<file path="src/rtl/riscv_dcache_pkg.sv">
// Shared types for the dcache stand-in: op codes, FSM states, request bundle and geometry helpers.
// Widths only; no logic.
package riscv_dcache_pkg;

  localparam logic [3:0] OP_LOAD  = 4'h0;
  localparam logic [3:0] OP_STORE = 4'h1;
  localparam int         TAG_W    = 13;

  typedef enum logic [1:0] {
    ST_IDLE,
    ST_REFILL,
    ST_RESPOND
  } state_t;

  typedef struct packed {
    logic [3:0]       op;
    logic [31:0]      addr;
    logic [63:0]      data;
    logic [7:0]       wmask;
    logic [TAG_W-1:0] tag;
  } req_t;

  function automatic int off_w(input int line_bytes);
    return $clog2(line_bytes);
  endfunction

  function automatic int idx_w(input int lines);
    return $clog2(lines);
  endfunction

endpackage

</file>
<file path="src/rtl/riscv_dcache_tag_array.sv">
// Direct-mapped valid/tag array: combinational hit lookup, single install port,
// valid bits cleared together on reset (tag contents are left as-is).
module riscv_dcache_tag_array
  import riscv_dcache_pkg::*;
#(
  parameter int LINES      = 64,
  parameter int LINE_BYTES = 32
) (
  input  logic        clk,
  input  logic        reset,
  input  logic [31:0] lk_addr,
  output logic        lk_hit,
  input  logic        inst_vld,
  input  logic [31:0] inst_addr
);

  localparam int OFF  = off_w(LINE_BYTES);
  localparam int IDX  = idx_w(LINES);
  localparam int LT_W = 32 - OFF - IDX;

  logic [LINES-1:0] valid_q, valid_d;
  logic [LT_W-1:0]  tags_q [LINES];
  logic [LT_W-1:0]  tags_d [LINES];

  logic [IDX-1:0]   lk_idx, inst_idx;
  logic [LT_W-1:0]  lk_tag, inst_tag;
  logic             unused_off;

  assign lk_idx     = lk_addr[OFF+IDX-1:OFF];
  assign lk_tag     = lk_addr[31:OFF+IDX];
  assign inst_idx   = inst_addr[OFF+IDX-1:OFF];
  assign inst_tag   = inst_addr[31:OFF+IDX];
  assign unused_off = ^{lk_addr[OFF-1:0], inst_addr[OFF-1:0]};

  assign lk_hit = valid_q[lk_idx] && (tags_q[lk_idx] == lk_tag);

  always_comb begin
    valid_d = valid_q;
    tags_d  = tags_q;
    if (inst_vld) begin
      valid_d[inst_idx] = 1'b1;
      tags_d[inst_idx]  = inst_tag;
    end
  end

  always_ff @(posedge clk) begin
    if (reset) begin
      valid_q <= '0;
    end else begin
      valid_q <= valid_d;
      tags_q  <= tags_d;
    end
  end

endmodule

</file>
<file path="config.mk">
export PLATFORM = ihp-sg13g2
export DESIGN_NAME = riscv_dcache_tag_array
export DESIGN_NICKNAME = d
export VERILOG_FILES = /design/src/rtl/riscv_dcache_pkg.sv /design/src/rtl/riscv_dcache_tag_array.sv
export SDC_FILE = /design/constraint.sdc
export NUM_CORES = 1
export LEC_CHECK = 0
export BUFFER_PORTS_ARGS = -buffer_cell sg13g2_buf_4
export CAP_MARGIN = 20
export CORE_ASPECT_RATIO = 0.8
export CORE_MARGIN = 20
export CORE_UTILIZATION = 52
export DETAILED_ROUTE_END_ITERATION = 7
export GPL_ROUTABILITY_DRIVEN = 0
export GPL_TIMING_DRIVEN = 0
export PLACE_DENSITY = 0.8
export SLEW_MARGIN = 20
export SYNTH_ARGS = -nofsm -noshare
export SYNTH_HDL_FRONTEND = slang
export SYNTH_SLANG_ARGS = --single-unit
</file>
<file path="constraint.sdc">
create_clock -name clk -period 2.1 [get_ports clk]
set_input_delay 0.21 -clock clk [delete_from_list [all_inputs] [get_ports clk]]
set_output_delay 0.21 -clock clk [all_outputs]
set_load 0.005 [all_outputs]
</file>
==> results of run 1 <==
-- kinds of logic (layout without fill, tap and decap cells) --
family                    count (synthesis)  after routing  synth area share
AOI/OAI and AO/OA                       238            238            0.0198
xor gates and xnor gates                 17             17           0.00206
buffers and inverters                   549           1259            0.0489
DFF                                    1408           1408             0.575
muxes                                  1771           1771             0.326
other                                     1           1415         0.0000605
and+or+nand+nor                         391            391            0.0286
-- final cells by class --
cell class	instances	area, um^2	share of cell area
flip-flops and latches	1408	69000	0.466
multi-input cells	2417	45200	0.305
clock buffers	241	10900	0.0739
tie cells	1408	10200	0.0690
plain buffers	523	6610	0.0447
repair buffers	469	5880	0.0397
inverters	26	161	0.00109
diodes	7	38.1	0.000257
-- worst paths after layout --
kind / from / to
setup / recovery: lk_addr[5] / lk_hit
hold / removal: inst_addr[17] / tags_q[90]
setup reg to reg: tags_q[1017] / tags_q[1017]
hold reg to reg: valid_q[24] / valid_q[24]
-- worst max-delay path: stages --
cell	delay (ps)
buf_8	70
buf_16	70
buf_8	90
buf_8	140
buf_8	120
buf_8	130
buf_8	110
buf_8	120
mux4_1	210
a22oi_1	200
nand3_1	280
nand2_1	90
o21ai_1	200
xnor2_1	140
nand4_1	220
nor4_2	330
buf_4	190
-- stage by stage --
step | instance area (um^2) | power [W]
2_1_floorplan | 130000 | 0.0432
3_3_place_gp | 131000 | 0.0447
3_5_place_dp | 134000 | 0.0452
4_1_cts | 147000 | 0.0701
5_1_grt | 148000 | 0.0717
6_report | 148000 | 0.0708
-- flip-flops by register name, summed over array words and instances (netlist names) --
register and flops:
tags_q 1344, valid_q 64
-- synth_stat cells, types with 13 or more instances --
cell	instances	area, um^2
nand3_1	29	263
buf_8	67	1580
buf_4	34	494
mux2_1	1423	25800
inv_1	23	125
a221oi_1	23	334
mux4_1	348	13300
a21oi_1	23	209
nand4_1	13	142
buf_1	244	1770
nor2_1	99	719
nor3_1	30	272
nor2b_1	17	154
nand2_1	50	363
a22oi_1	45	488
nand2b_1	106	962
dfrbpq_1	1408	69000
o21ai_1	145	1320
buf_2	171	1550
-- power breakdown --
group	switching, W	internal (W)
Sequential	0.000811	0.0392
Combinational	0.00276	0.00278
Clock	0.00861	0.0167
-- repair_timing --
item / in CTS / in global routing
endpoints found under the setup margin: 1 / 1
pin swaps: 42 / 34
resized for setup: 392 / 32
setup buffers: 12 / 14
endpoints found under the hold margin: 10 / 0
hold buffers: 5 / 0
-- layer usage --
layer	share of wire	GRT usage
Metal4	0.095	0.0338
Metal2	0.41	0.351
Metal5	0.023	0.0125
Metal3	0.48	0.304
==> impl_metrics.tcl, run 1 <==
set metrics [dict create \
    fin_util 0.651 \
    ys_types 40 \
    ys_seq_elements 1408 \
    nets 6545 \
    period_minus_slack_ps 3160 \
    wl_metal4_um 35700 \
    grt.overflow.total 0 \
    cts_sinks 1408 \
    required_ps 1890 \
    max_freq_ghz 0.317 \
    portBuffers 22 \
    ir_drop_mv 13.2 \
    worst_ep_arrival_time_ps 2950 \
    final_common_cell "mux2_1" \
    dieArea_um2 271000 \
    status "complete, but fails checks" \
    grt_pass1_wl_um 491000 \
    violations "max-fanout violations, negative setup slack" \
    finalSetupViolCount 1 \
    drtPass1Iterations 7 \
    yosysWarnings 1 \
    nFillCells 9530 \
    tns_ps -1060 \
    dp_cells 6220 \
    wirelength_um 377000 \
    num_vias 46424 \
    grt_pass1_vias 45211 \
    timing.final.crit_share 1.50 \
    worstPathMaxFanout 8 \
    core_um2 227000 \
    whs_path_depth 2 \
    path_class "in2out" \
    drv_fanout 2 \
    cts_tree "built" \
    slew_headroom 0.741 \
    grt_start_max_net_pins 17 \
    syn_to_final_growth_pct 23.4 \
    worstRegToRegCells 1 \
    drtIter0Drc 4612 \
    clock_tree.root_cell "buf_16" \
    hpwl_um 294000 \
    wl_metal3_um 179000 \
    whs_ps 91.9 \
    worstMarginPinSlew_ps 649 \
    cap_violations 0 \
    layout-drive-gt1-share 0.107 \
    rows 112 \
    worst_slack_ps -1060 \
    wl_per_cell_um 58.0 \
    path_clk_slew_ps 20 \
    crit_path_start_kind "input port" \
    ys.flop_type "dfrbpq_1" \
    end_kind "primary output" \
    viasPerCell 7.14 \
    synthCells 4375 \
    r2r_setup_slack_ps 1600 \
    dieWidth_um 577 \
    ant_nets 0 \
    powerDensity_nw_per_um2 478 \
    insertion_delay_ps 440 \
    rsz0062_at_grt "true" \
    fin_cells 6499 \
    final_cell_mix "1421 x mux2_1, 1408 x dfrbpq_1, 1408 x tiehi, 559 x buf_1, 348 x mux4_1" \
    ios 68 \
    drc 0 \
    antenna_found_initial 7 \
    clock-skew-final_ps 0 \
    syn-cell-area_um2 120000 \
    final_max_slew_viol_count 0 \
    ys_seq_area_frac 0.575 \
    cts.path.max_buffers 4 \
    fp.dieH_um 470 \
    hold_viol 0 \
    pre_cts_ws_ps -3420 \
    grt_use_total 0.174 \
    drt-metal2-wl_um 153000 \
    synth.avg_cell_area_um2 27.4 \
    cts_buffers 225 \
    p_leak_nw 6190 \
    hold_class "in2reg" \
    htree_levels 5 \
    start_util 0.528 \
    num_tap_cells 0 \
]
(Power assumes the default switching activity.)
==> run 2, diff against run 1 <==
CORE_MARGIN = 30   (was 20)
==> impl_metrics.tcl, run 2 (synthesized netlist as in run 1, its figures left out) <==
set metrics [dict create \
    wl_metal3_um 183000 \
    cts_tree "built" \
    timing.final.crit_share 1.51 \
    drtIter0Drc 5061 \
    rr_startpoint "tags_q[1011]" \
    ant_nets 0 \
    startpoint "lk_addr[8]" \
    grt_pass1_vias 45336 \
    final_cell_mix "1423 x mux2_1, 1408 x dfrbpq_1, 1408 x tiehi, 562 x buf_1, 348 x mux4_1" \
    cts_sinks 1408 \
    crit_path_start_kind "input port" \
    layout-drive-gt1-share 0.107 \
    wl_per_cell_um 59.2 \
    grt.overflow.total 0 \
    num_tap_cells 0 \
    path_clk_slew_ps 30 \
    drc 0 \
    dieWidth_um 597 \
    finalInstanceArea_um2 148000 \
    antenna_found_initial 2 \
    worstRegToRegCells 1 \
    insertion_delay_ps 440 \
    cts.path.max_buffers 4 \
    start_util 0.523 \
    finalSetupViolCount 1 \
    post_dp_cell_area_um2 134000 \
    dieArea_um2 292000 \
    cp_slowest_cell "xor2_1" \
    powerDensity_nw_per_um2 478 \
    rows 113 \
    viasPerCell 7.15 \
    area.sequential_um2 69000 \
    end_kind "primary output" \
    nFillCells 9648 \
    ios 68 \
    reg_top3 "tags_q (1344), valid_q (64)" \
    hold_viol 0 \
    drt-metal2-wl_um 154000 \
    cts_buffers 225 \
    wirelength_um 385000 \
    slowest_delay_ps 340 \
    worst_ep_arrival_time_ps 2970 \
    htree_levels 5 \
    grt_start_max_net_pins 17 \
    num_vias 46458 \
    violations "max-fanout violations, negative setup slack" \
    syn_to_final_growth_pct 23.5 \
    ir_drop_mv 8.47 \
    slew_headroom 0.746 \
    largest_reg_flops 1344 \
    grt_pass1_wl_um 500000 \
    maxUsedRoutingLayer "Metal5" \
    status "complete, but fails checks" \
    whs_path_depth 3 \
    max_flop_register "tags_q" \
    final_common_cell "mux2_1" \
    drtPass1Iterations 5 \
    clock-skew-final_ps 0 \
    hpwl_um 301000 \
    path_class "in2out" \
    final_max_slew_viol_count 0 \
    grt_use_total 0.164 \
    rsz0062_at_grt "true" \
    drv_fanout 1 \
    whs_ps 99.9 \
    portBuffers 22 \
    cap_violations 0 \
    path_cells "buf_4 > inv_2 > buf_4 > buf_4 > buf_4 > buf_4 > mux4_1 > nand2_1 > a22oi_1 > xor2_1 > nor4_2 > nand4_1 > nor4_2 > buf_4" \
    p_leak_nw 6320 \
    fp.dieH_um 490 \
    clock_tree.root_cell "buf_16" \
    multi_input_area_um2 45200 \
    max_freq_ghz 0.315 \
    wl_metal4_um 35100 \
    period_minus_slack_ps 3180 \
    cpMostUsedCell "buf_4" \
    hold_start "inst_addr[31]" \
    required_ps 1890 \
    hold_class "in2reg" \
    worst_slack_ps -1080 \
    core_um2 229000 \
    worstPathMaxFanout 8 \
    tns_ps -1080 \
    nets 6550 \
    worstMarginPinSlew_ps 638 \
]
-- run 2: cell count changes in the layout (fill, tap and decap cells not counted), moves of 2 or more --
cell	delta
buf_8	-20
buf_16	+12
buf_2	+10
antennanp	-6
buf_1	+3
mux2_1	+2
mux2_2	-2
nor4_1	+2
nor4_2	-2
-- run 2: stage by stage --
stage	cells	worst slack, ps	power (W)	utilization
CTS	6491	-1000	0.0701	0.645
global route	6497	-1060	0.0716	0.646
global placement	5804	-1500	0.0446	0.569
floorplan	5782	296	0.0432	-
finish	6498	-1080	0.0708	0.646
detailed placement	6220	-3620	0.0451	0.583
-- run 2: layout make-up --
class | count | area share
tie | 1408 | 0.0690
inverter | 26 | 0.00114
clock buffer | 241 | 0.0738
buffer | 523 | 0.0452
antenna | 1 | 0.0000367
sequential | 1408 | 0.466
timing repair buffer | 474 | 0.0403
multi-input combinational | 2417 | 0.305
-- run 2: worst max-delay path, delay by kind of cell --
kind | cells | cell delay [ps]
XOR/XNOR | 1 | 340
buffers and inverters | 7 | 1100
multiplexers | 1 | 330
AND/OR/NAND/NOR | 4 | 880
AO/OA/AOI/OAI | 1 | 80
-- run 2: repair_timing --
action | in CTS | in global routing
cloned | 0 | 0
gates resized for setup | 404 | 25
endpoints found under the hold margin | 6 | 1
pin swaps | 40 | 33
setup buffers | 26 | 5
hold buffers | 4 | 1
setup endpoints to repair | 1 | 1
-- run 2: path summary, 6_finish.rpt --
check	endpoint	slack (ps)
setup / recovery	lk_hit	-1080
hold / removal	tags_q[881]	100
setup reg to reg	tags_q[1011]	1590
hold reg to reg	valid_q[27]	290
-- run 2: power by group --
group	switching, W	internal, W
sequential	0.000811	0.0391
combinational	0.00271	0.00279
clock	0.00863	0.0167
-- run 2: per-layer routing --
layer | track usage | vias up
Metal5 | 0.0174 | -
Metal2 | 0.326 | 22847
Metal4 | 0.0275 | 371
Metal1 | - | 20340
Metal3 | 0.289 | 2900
==> run 3, diff against run 2 <==
SKIP_CTS_REPAIR_TIMING = 1   (was unset)
==> impl_metrics.tcl, run 3 (synthesized netlist as in run 1, its figures left out) <==
set metrics [dict create \
    wl_per_cell_um 59.0 \
    hpwl_um 301000 \
    worst_slack_ps -1200 \
    worst_ep_arrival_time_ps 3090 \
    nFillCells 9735 \
    num_vias 46335 \
    cpMostUsedCell "buf_4" \
    slew_headroom 0.745 \
    portBuffers 22 \
    cts_sinks 1408 \
    clock-skew-final_ps 0 \
    slowest_delay_ps 350 \
    tns_ps -1200 \
    p_leak_nw 6340 \
    antenna_found_initial 3 \
    max_flop_register "tags_q" \
    path_buf_inv 7 \
    final_cell_mix "1423 x mux2_1, 1408 x dfrbpq_1, 1408 x tiehi, 569 x buf_1, 348 x mux4_1" \
    period_minus_slack_ps 3300 \
    cap_violations 0 \
    fin_util 0.643 \
    grt_pass1_vias 45157 \
    crit_path_start_kind "input port" \
    finalSetupViolCount 1 \
    timing.final.crit_share 1.57 \
    fp.dieH_um 490 \
    reg_top3 "tags_q (1344), valid_q (64)" \
    drtIter0Drc 5127 \
    end_kind "primary output" \
    cts_tree "built" \
    grt_use_total 0.163 \
    crit_family "buffers and inverters" \
    dieWidth_um 597 \
    cp_slowest_cell "xor2_1" \
    largest_reg_flops 1344 \
    syn_to_final_growth_pct 22.9 \
    worstMarginPinSlew_ps 638 \
    viasPerCell 7.13 \
    start_util 0.523 \
    post_dp_cell_area_um2 134000 \
    ir_drop_mv 7.97 \
    layout-drive-gt1-share 0.105 \
    grt_pass1_wl_um 496000 \
    final_common_cell "mux2_1" \
    cts_buffers 225 \
    path_class "in2out" \
    max_freq_ghz 0.303 \
    rsz0062_at_grt "true" \
    hold_class "in2reg" \
    status "complete, but fails checks" \
    core_um2 229000 \
    num_tap_cells 0 \
    required_ps 1890 \
    drv_fanout 2 \
    grt.overflow.total 0 \
    powerDensity_nw_per_um2 480 \
    final_max_slew_viol_count 0 \
    hold_viol 0 \
    drtPass1Iterations 5 \
    nets 6548 \
    clock_tree.root_cell "buf_16" \
    violations "max-fanout violations, negative setup slack" \
    rows 113 \
    ant_nets 0 \
    drc 0 \
    wirelength_um 383000 \
    htree_levels 5 \
    dieArea_um2 292000 \
    insertion_delay_ps 430 \
    worstPathMaxFanout 8 \
    cts.path.max_buffers 4 \
    finalInstanceArea_um2 147000 \
    path_clk_slew_ps 30 \
    ios 68 \
    grt_start_max_net_pins 17 \
    path_cells "buf_4 > inv_2 > buf_4 > buf_4 > buf_2 > buf_4 > mux4_1 > a21oi_2 > a22oi_1 > xor2_1 > nor4_2 > nand4_1 > nor4_2 > buf_4" \
]
-- run 3: power breakdown --
part           switching [W]  internal, W  total, W
Clock                0.00864       0.0167    0.0253
Combinational        0.00270      0.00273   0.00543
Sequential          0.000814       0.0391    0.0400
-- run 3: final timing paths --
path,depth (start not counted),end,slack [ps],from
max,14,lk_hit,-1200,lk_addr[8]
min,3,tags_q[881],100,inst_addr[31]
max reg2reg,1,tags_q[1011],1600,tags_q[1011]
min reg2reg,2,valid_q[27],290,valid_q[27]
-- run 3: final cells by class --
type	instances	area, um^2	share of cell area
clock buffers	241	10900	0.0741
flip-flops and latches	1408	69000	0.468
repair buffers	472	5570	0.0378
multi-input cells	2417	45200	0.306
plain buffers	523	6390	0.0433
diodes	3	16.3	0.000111
inverters	26	169	0.00114
tie cells	1408	10200	0.0693
-- run 3: through the flow --
stage	hold slack, ps	instances	power (W)	setup WS (ps)
after floorplan	268	5782	0.0432	296
after global placement	279	5804	0.0446	-1500
after detailed placement	284	6220	0.0451	-3620
after CTS	-85.0	6461	0.0698	-3640
after global routing	3.72	6495	0.0715	-1170
final	103	6498	0.0707	-1200
-- run 3: layer usage --
| layer | track usage | routed length (um) | vias up |
|---|---|---|---|
| Metal1 | - | - | 20331 |
| Metal2 | 0.321 | 155000 | 22761 |
| Metal3 | 0.287 | 184000 | 2895 |
| Metal4 | 0.0290 | 34100 | 348 |
| Metal5 | 0.0178 | 10400 | - |
